--- config.mk ---
export PLATFORM = ihp-sg13g2
export DESIGN_NAME = wave_dac_driver_flat
export DESIGN_NICKNAME = d
export VERILOG_FILES = /design/src/rtl/wave_dac_pkg.sv /design/src/rtl/wave_dac_if.sv /design/src/rtl/dac_frame_shifter.sv /design/src/rtl/wave_dac_driver.sv /design/src/flat_wrapper.sv
export SDC_FILE = /design/constraint.sdc
export NUM_CORES = 1
export LEC_CHECK = 0
export BUFFER_PORTS_ARGS = -buffer_cell sg13g2_buf_2
export CAP_MARGIN = 0
export CORE_MARGIN = 24
export CORE_UTILIZATION = 45
export CTS_BUF_LIST = sg13g2_buf_4
export DETAILED_ROUTE_END_ITERATION = 16
export PLACE_DENSITY = 0.71
export SYNTH_ARGS = -nofsm -noshare
export SYNTH_HDL_FRONTEND = slang
export SYNTH_HIERARCHICAL = 1
export SYNTH_SLANG_ARGS = --single-unit
--- constraint.sdc ---
create_clock -name i_clock -period 3.25 [get_ports i_clock]
set_clock_uncertainty 0.15 [all_clocks]
set_input_delay 0.1625 -clock i_clock [delete_from_list [all_inputs] [get_ports i_clock]]
set_output_delay 0.1625 -clock i_clock [all_outputs]
set_load 0.1 [all_outputs]
--- src/rtl/wave_dac_pkg.sv ---
// wave_dac_pkg: FSM states, DAC frame constants and frame builder shared by the wave DAC driver.
package wave_dac_pkg;
    typedef enum logic [2:0] {IDLE, READ, CAPTURE, SHIFT, LATCH} state_e;
    localparam logic [3:0] DAC_CFG_BITS = 4'b0011;
    localparam int FRAME_W = 16;
    localparam logic [11:0] MIDSCALE = 12'h800;
    function automatic logic [FRAME_W-1:0] make_frame(input logic [11:0] d);
        return {DAC_CFG_BITS, d};
    endfunction
endpackage

--- src/rtl/wave_dac_if.sv ---
// wave_dac_if: wavetable RAM handshake plus SPI DAC pins; master = driver side.
interface wave_dac_if #(parameter int DATA_W = 12);
    logic [12:0] waveram_address;
    logic [DATA_W-1:0] waveram_data;
    logic [12:0] waveram_read_address;
    logic waveram_read_enable;
    logic dac_cs_n;
    logic dac_sclk;
    logic dac_sdi;
    logic dac_ldac_n;
    modport master(
        input waveram_address, waveram_data,
        output waveram_read_address, waveram_read_enable, dac_cs_n, dac_sclk, dac_sdi, dac_ldac_n
    );
    modport slave(
        output waveram_address, waveram_data,
        input waveram_read_address, waveram_read_enable, dac_cs_n, dac_sclk, dac_sdi, dac_ldac_n
    );
endinterface

--- src/rtl/dac_frame_shifter.sv ---
// dac_frame_shifter: shifts one 16-bit frame out MSB first, each bit SCLK low then high for SCLK_DIV cycles.
module dac_frame_shifter
    import wave_dac_pkg::*;
#(
    parameter int SCLK_DIV = 2
) (
    input  logic               i_clock,
    input  logic               i_reset_n,
    input  logic               i_load,
    input  logic [FRAME_W-1:0] i_word,
    output logic               o_cs_n,
    output logic               o_sclk,
    output logic               o_sdi,
    output logic               o_done
);
    localparam int DW = $clog2(SCLK_DIV) + 1;
    logic [FRAME_W-1:0] sh_q, sh_d;
    logic [DW-1:0] div_q, div_d;
    logic [3:0] bit_q, bit_d;
    logic sclk_q, sclk_d, cs_n_q, cs_n_d, phase_end, last;
    always_comb begin
        phase_end = !cs_n_q && div_q == DW'(SCLK_DIV - 1);
        last = phase_end && sclk_q && bit_q == 4'(FRAME_W - 1);
        sh_d = sh_q;
        div_d = div_q;
        bit_d = bit_q;
        sclk_d = sclk_q;
        cs_n_d = cs_n_q;
        if (i_load) begin
            sh_d = i_word;
            div_d = '0;
            bit_d = '0;
            sclk_d = 1'b0;
            cs_n_d = 1'b0;
        end else if (!cs_n_q) begin
            div_d = phase_end ? '0 : div_q + 1'b1;
            sclk_d = phase_end ? !sclk_q : sclk_q;
            // data only moves on the falling SCLK edge so the DAC samples a stable bit
            if (phase_end && sclk_q) begin
                sh_d = sh_q << 1;
                bit_d = bit_q + 1'b1;
                cs_n_d = last;
            end
        end
    end
    always_ff @(posedge i_clock or negedge i_reset_n) begin
        if (!i_reset_n) begin
            sh_q <= '0;
            div_q <= '0;
            bit_q <= '0;
            sclk_q <= 1'b0;
            cs_n_q <= 1'b1;
        end else begin
            sh_q <= sh_d;
            div_q <= div_d;
            bit_q <= bit_d;
            sclk_q <= sclk_d;
            cs_n_q <= cs_n_d;
        end
    end
    assign o_cs_n = cs_n_q;
    assign o_sclk = sclk_q;
    assign o_sdi = sh_q[FRAME_W-1];
    assign o_done = last;
endmodule

--- src/rtl/wave_dac_driver.sv ---
// wave_dac_driver: sample-rate timer, wavetable read and SPI DAC frame with LDAC latch.
// Optional DAC_MUTE_EN: i_mute at frame start sends midscale and skips the RAM read.
module wave_dac_driver
    import wave_dac_pkg::*;
#(
    parameter int SAMPLE_DIV = 512,
    parameter int SCLK_DIV   = 2,
    parameter int DATA_W     = 12
) (
    input  logic       i_clock,
    input  logic       i_reset_n,
    input  logic       i_enable,
    input  logic       i_mute,
    wave_dac_if.master bus,
    output logic       o_busy,
    output logic       o_overrun
);
    localparam int CW = $clog2(SAMPLE_DIV);
    localparam int LW = $clog2(SCLK_DIV) + 1;
    state_e state_q, state_d;
    logic [CW-1:0] cnt_q, cnt_d;
    logic [LW-1:0] lcnt_q, lcnt_d;
    logic [12:0] addr_q, addr_d;
    logic pending_q, pending_d, overrun_q, overrun_d, re_q, re_d, mute_q, mute_d;
    logic tick, load, done, mute_now;
    logic [FRAME_W-1:0] word;
`ifdef DAC_MUTE_EN
    assign mute_now = i_mute;
`else
    logic unused_mute;
    assign unused_mute = i_mute;
    assign mute_now = 1'b0;
`endif
    always_comb begin
        tick = i_enable && cnt_q == CW'(SAMPLE_DIV - 1);
        cnt_d = (!i_enable || tick) ? '0 : cnt_q + 1'b1;
        state_d = state_q;
        lcnt_d = lcnt_q;
        addr_d = addr_q;
        pending_d = pending_q;
        overrun_d = overrun_q;
        mute_d = mute_q;
        re_d = 1'b0;
        load = 1'b0;
        // a tick during a frame is queued once; a second one is lost and flagged
        if (state_q != IDLE && tick) begin
            pending_d = 1'b1;
            overrun_d = overrun_q || pending_q;
        end
        case (state_q)
            IDLE: if (tick || pending_q) begin
                state_d = READ;
                pending_d = 1'b0;
                addr_d = bus.waveram_address;
                mute_d = mute_now;
                re_d = !mute_now;
            end
            READ: state_d = CAPTURE;
            CAPTURE: begin
                state_d = SHIFT;
                load = 1'b1;
            end
            SHIFT: if (done) begin
                state_d = LATCH;
                lcnt_d = '0;
            end
            LATCH: begin
                lcnt_d = lcnt_q + 1'b1;
                state_d = lcnt_q == LW'(SCLK_DIV - 1) ? IDLE : LATCH;
            end
            default: state_d = IDLE;
        endcase
    end
    always_ff @(posedge i_clock or negedge i_reset_n) begin
        if (!i_reset_n) begin
            state_q <= IDLE;
            cnt_q <= '0;
            lcnt_q <= '0;
            addr_q <= '0;
            pending_q <= 1'b0;
            overrun_q <= 1'b0;
            mute_q <= 1'b0;
            re_q <= 1'b0;
        end else begin
            state_q <= state_d;
            cnt_q <= cnt_d;
            lcnt_q <= lcnt_d;
            addr_q <= addr_d;
            pending_q <= pending_d;
            overrun_q <= overrun_d;
            mute_q <= mute_d;
            re_q <= re_d;
        end
    end
    assign word = mute_q ? make_frame(MIDSCALE) : make_frame(12'(bus.waveram_data) << (12 - DATA_W));
    dac_frame_shifter #(.SCLK_DIV(SCLK_DIV)) u_shifter (
        .i_clock   (i_clock),
        .i_reset_n (i_reset_n),
        .i_load    (load),
        .i_word    (word),
        .o_cs_n    (bus.dac_cs_n),
        .o_sclk    (bus.dac_sclk),
        .o_sdi     (bus.dac_sdi),
        .o_done    (done)
    );
    assign bus.waveram_read_address = addr_q;
    assign bus.waveram_read_enable = re_q;
    assign bus.dac_ldac_n = state_q != LATCH;
    assign o_busy = state_q != IDLE;
    assign o_overrun = overrun_q;
endmodule

--- src/flat_wrapper.sv ---
// flat-port wrapper written by rule: the top's interface ports become plain ports
module wave_dac_driver_flat import wave_dac_pkg::*;
#(
    parameter int SAMPLE_DIV = 512,
    parameter int SCLK_DIV   = 2,
    parameter int DATA_W     = 12
)
  (i_clock, i_reset_n, i_enable, i_mute, o_busy, o_overrun, bus_waveram_address, bus_waveram_data, bus_waveram_read_address, bus_waveram_read_enable, bus_dac_cs_n, bus_dac_sclk, bus_dac_sdi, bus_dac_ldac_n);
  wave_dac_if #(.DATA_W(DATA_W)) bus_i ();
  input  logic i_clock;
  input  logic i_reset_n;
  input  logic i_enable;
  input  logic i_mute;
  output logic o_busy;
  output logic o_overrun;
  input wire logic [$bits(bus_i.waveram_address)-1:0] bus_waveram_address;
  input wire logic [$bits(bus_i.waveram_data)-1:0] bus_waveram_data;
  output wire logic [$bits(bus_i.waveram_read_address)-1:0] bus_waveram_read_address;
  output wire logic [$bits(bus_i.waveram_read_enable)-1:0] bus_waveram_read_enable;
  output wire logic [$bits(bus_i.dac_cs_n)-1:0] bus_dac_cs_n;
  output wire logic [$bits(bus_i.dac_sclk)-1:0] bus_dac_sclk;
  output wire logic [$bits(bus_i.dac_sdi)-1:0] bus_dac_sdi;
  output wire logic [$bits(bus_i.dac_ldac_n)-1:0] bus_dac_ldac_n;
  assign bus_i.waveram_address = bus_waveram_address;
  assign bus_i.waveram_data = bus_waveram_data;
  assign bus_waveram_read_address = bus_i.waveram_read_address;
  assign bus_waveram_read_enable = bus_i.waveram_read_enable;
  assign bus_dac_cs_n = bus_i.dac_cs_n;
  assign bus_dac_sclk = bus_i.dac_sclk;
  assign bus_dac_sdi = bus_i.dac_sdi;
  assign bus_dac_ldac_n = bus_i.dac_ldac_n;
  wave_dac_driver #(.SAMPLE_DIV(SAMPLE_DIV), .SCLK_DIV(SCLK_DIV), .DATA_W(DATA_W)) u_core (.i_clock(i_clock), .i_reset_n(i_reset_n), .i_enable(i_enable), .i_mute(i_mute), .bus(bus_i), .o_busy(o_busy), .o_overrun(o_overrun));
endmodule
==> metrics.txt <==
vias in the first global route=2155; root buf cell=buf_4; CP arrival=1.60 ns; first-pass GRT wire length=13530 microns; fin crit period=1.643 ns; setup violators final=0; fin nets=395; final hold violations=0; Synth cell types=30; final setup margin=1.607 ns; startpoint types=flip-flop; Post-Layout Cell Count=366; Crit path buffers/inverters=3; CP delay by family, top=buffers and inverters; Post-CTS Setup Repair Bufs=0; antenna diode count=0; RSZ-0062 raised after global routing=no; Post-Syn Instances=268; WHS=0.03291 ns; outcome=complete, no violations; largest net degree at the start of global routing=9; # resized after CTS=0; crit-path cells=nor2b_1, nor2b_1, buf_1, buf_1, buf_1, nor2b_1, o21ai_1, nand3_1; Worst slew margin=81.64%; share of layout cells above drive strength 1=16.67%; warning count from the yosys run=5; per-cell routed wire length=22.63 microns; Num CTS Buffers=9; critical path peak fanout=8; Critical Path RT=3.21 ns; Port-buffer cells=47; via/cell ratio=5.497; starting density of the core=47.39%; Max Cap Viol=0; max-fanout violation count=0; Tap Cells=0; PnR Total Power=1.186 mW; Routed Antenna Nets=0; hold_buf cts=25; setup TNS=0 ns; r2r setup slk=1.61 ns; Rows=26; fin crit share=50.54%; die height=151.3 microns; I/O pin count=49; Mapped Area=4806 sq um; initial antenna violation count=0; clk sinks=54; clk slew on worst S/H paths=0.05 ns; total die area=22910 sq um; post-layout util=57.41%; sequential element share of the synthesized area=55.04%; slowest stage cell, crit path=dfrbpq_1; total core area=10140 sq um; design area=5822 sq um; Max Root-Sink Buffers=2; total grt overflow=0; placed cells=330; CTS H-tree depth=3; Slew Viols, Final=0; LEAKAGE=304.3 nW; 1st-pass router iterations=6; DR iter-0 viols=182; #FFs+latches synth=54; DP Worst Slack=1.619 ns; CTS tree=built; gpl congestion=0.4628; DP Area=5273 sq um; area delta synth->final=21.14%; crit end category=flip-flop; via count=2012; power per cell area=203.7 nW/um^2; peak supply drop=1.623 mV; fmax=608.8 MHz; Skew-Pair Late Insertion Delay=0.23 ns; Crit Path Category=flip-flop to flip-flop; Chip Width=151.3 microns; Worst-Margin Slew=0.4604 ns; DRC viols=0; crit-path max cell delay=0.25 ns; GR Util All Layers=5.046%; DPL Wire Length=5978 microns; Avg Inst Size Synth=17.93 sq um; Worst Hold Class=input port to asynchronous set/reset pin; final WL=8281 microns
[routing by layer]
layer,routed length [microns],share of wire (%),GRT usage (%)
Metal5,0,0,0
Metal4,92,1.1,0
Metal3,2974,36,6.806
Metal2,5214,63,14.24
[Yosys cell counts (all sizes together)]
master / count / area (sq um)
buf: 15 / 177.8
a21o: 1 / 12.70
mux2: 16 / 290.3
a22oi: 1 / 10.85
nand3: 20 / 181.4
or3: 1 / 12.70
dfrbpq: 54 / 2645
and4: 1 / 14.52
nand4: 3 / 32.66
or4: 14 / 203.2
xnor2: 5 / 72.58
nor4: 2 / 43.55
nand3b: 2 / 25.40
tiehi: 1 / 7.258
and3: 1 / 12.70
xor2: 5 / 72.58
nor3: 5 / 59.88
nor2: 20 / 145.2
a21oi: 5 / 45.36
o21ai: 22 / 199.6
tielo: 1 / 7.258
nand2b: 3 / 27.22
nand2: 26 / 188.7
nor2b: 21 / 190.5
inv: 23 / 127.0
[registers in the layout, indices dropped and copies added (netlist names), 2 cells and up]
| signal | cells |
|---|---|
| u_core/state_q | 3 |
| u_core/cnt_q | 9 |
| u_core/lcnt_q | 2 |
| u_core/bus.waveram_read_address | 13 |
| u_core/u_shifter/div_q | 2 |
| u_core/u_shifter/bit_q | 4 |
| u_core/u_shifter/sh_q | 16 |
[worst paths after layout]
| check | start | to | cells past startpoint |
|---|---|---|---|
| max | u_core/state_q[1] | u_core/u_shifter/sh_q[15] | 8 |
| max in group asynchronous | i_reset_n | u_core/bus.waveram_read_address[6] | 3 |
| min reg2reg | u_core/u_shifter/div_q[1] | u_core/u_shifter/div_q[1] | 2 |
| min in group i_clock | i_enable | u_core/cnt_q[0] | 3 |
| max reg2reg | u_core/state_q[1] | u_core/u_shifter/sh_q[15] | 8 |
| min | i_reset_n | u_core/u_shifter/sh_q[10] | 1 |
[layout by cell type, fill, tap and decap left out]
cell type,synthesis,routed
buf_2,1,47
nor2_1,20,20
dlygate4sd3_1,0,25
tielo,1,2
nand3b_1,2,2
inv_2,1,1
a21o_1,1,1
dfrbpq_1,54,54
mux2_1,16,16
and4_1,1,1
or4_1,14,14
nand2_1,26,26
buf_1,9,28
nor3_1,3,3
xor2_1,5,5
a22oi_1,1,1
and3_1,1,1
tiehi,1,2
inv_1,22,24
xnor2_1,5,5
or3_1,1,1
nor3_2,2,2
a21oi_1,5,5
nand4_1,3,3
nor4_2,2,2
buf_4,4,9
nor2b_1,21,21
o21ai_1,22,22
nand3_1,20,20
nand2b_1,3,3
[where the power goes]
| group | total [mW] | switching (mW) | internal, mW |
|---|---|---|---|
| logic | 0.0501 | 0.0197 | 0.0304 |
| clock network | 0.246 | 0.142 | 0.104 |
| registers | 0.890 | 0.00344 | 0.886 |
| total | 1.19 | 0.165 | 1.02 |
[cell families after synthesis]
group,after synthesis,synth area share (%)
compound gates,29,5.586
xor+xnor,10,3.020
flops,54,55.04
mux,16,6.040
buf+inv,38,6.342
simple gates,119,23.67
other cells,2,0.3020
[area by class of cell]
| type | instances | area, sq um |
|---|---|---|
| inverter | 23 | 127.0 |
| multi-input combinational | 174 | 1842 |
| fill | 545 | 4320 |
| clock inverter | 2 | 10.89 |
| tie | 4 | 29.03 |
| sequential | 54 | 2645 |
| timing repair buffer | 100 | 1038 |
| clock buffer | 9 | 130.6 |
Note: power is estimated with default switching activity, not from simulation.
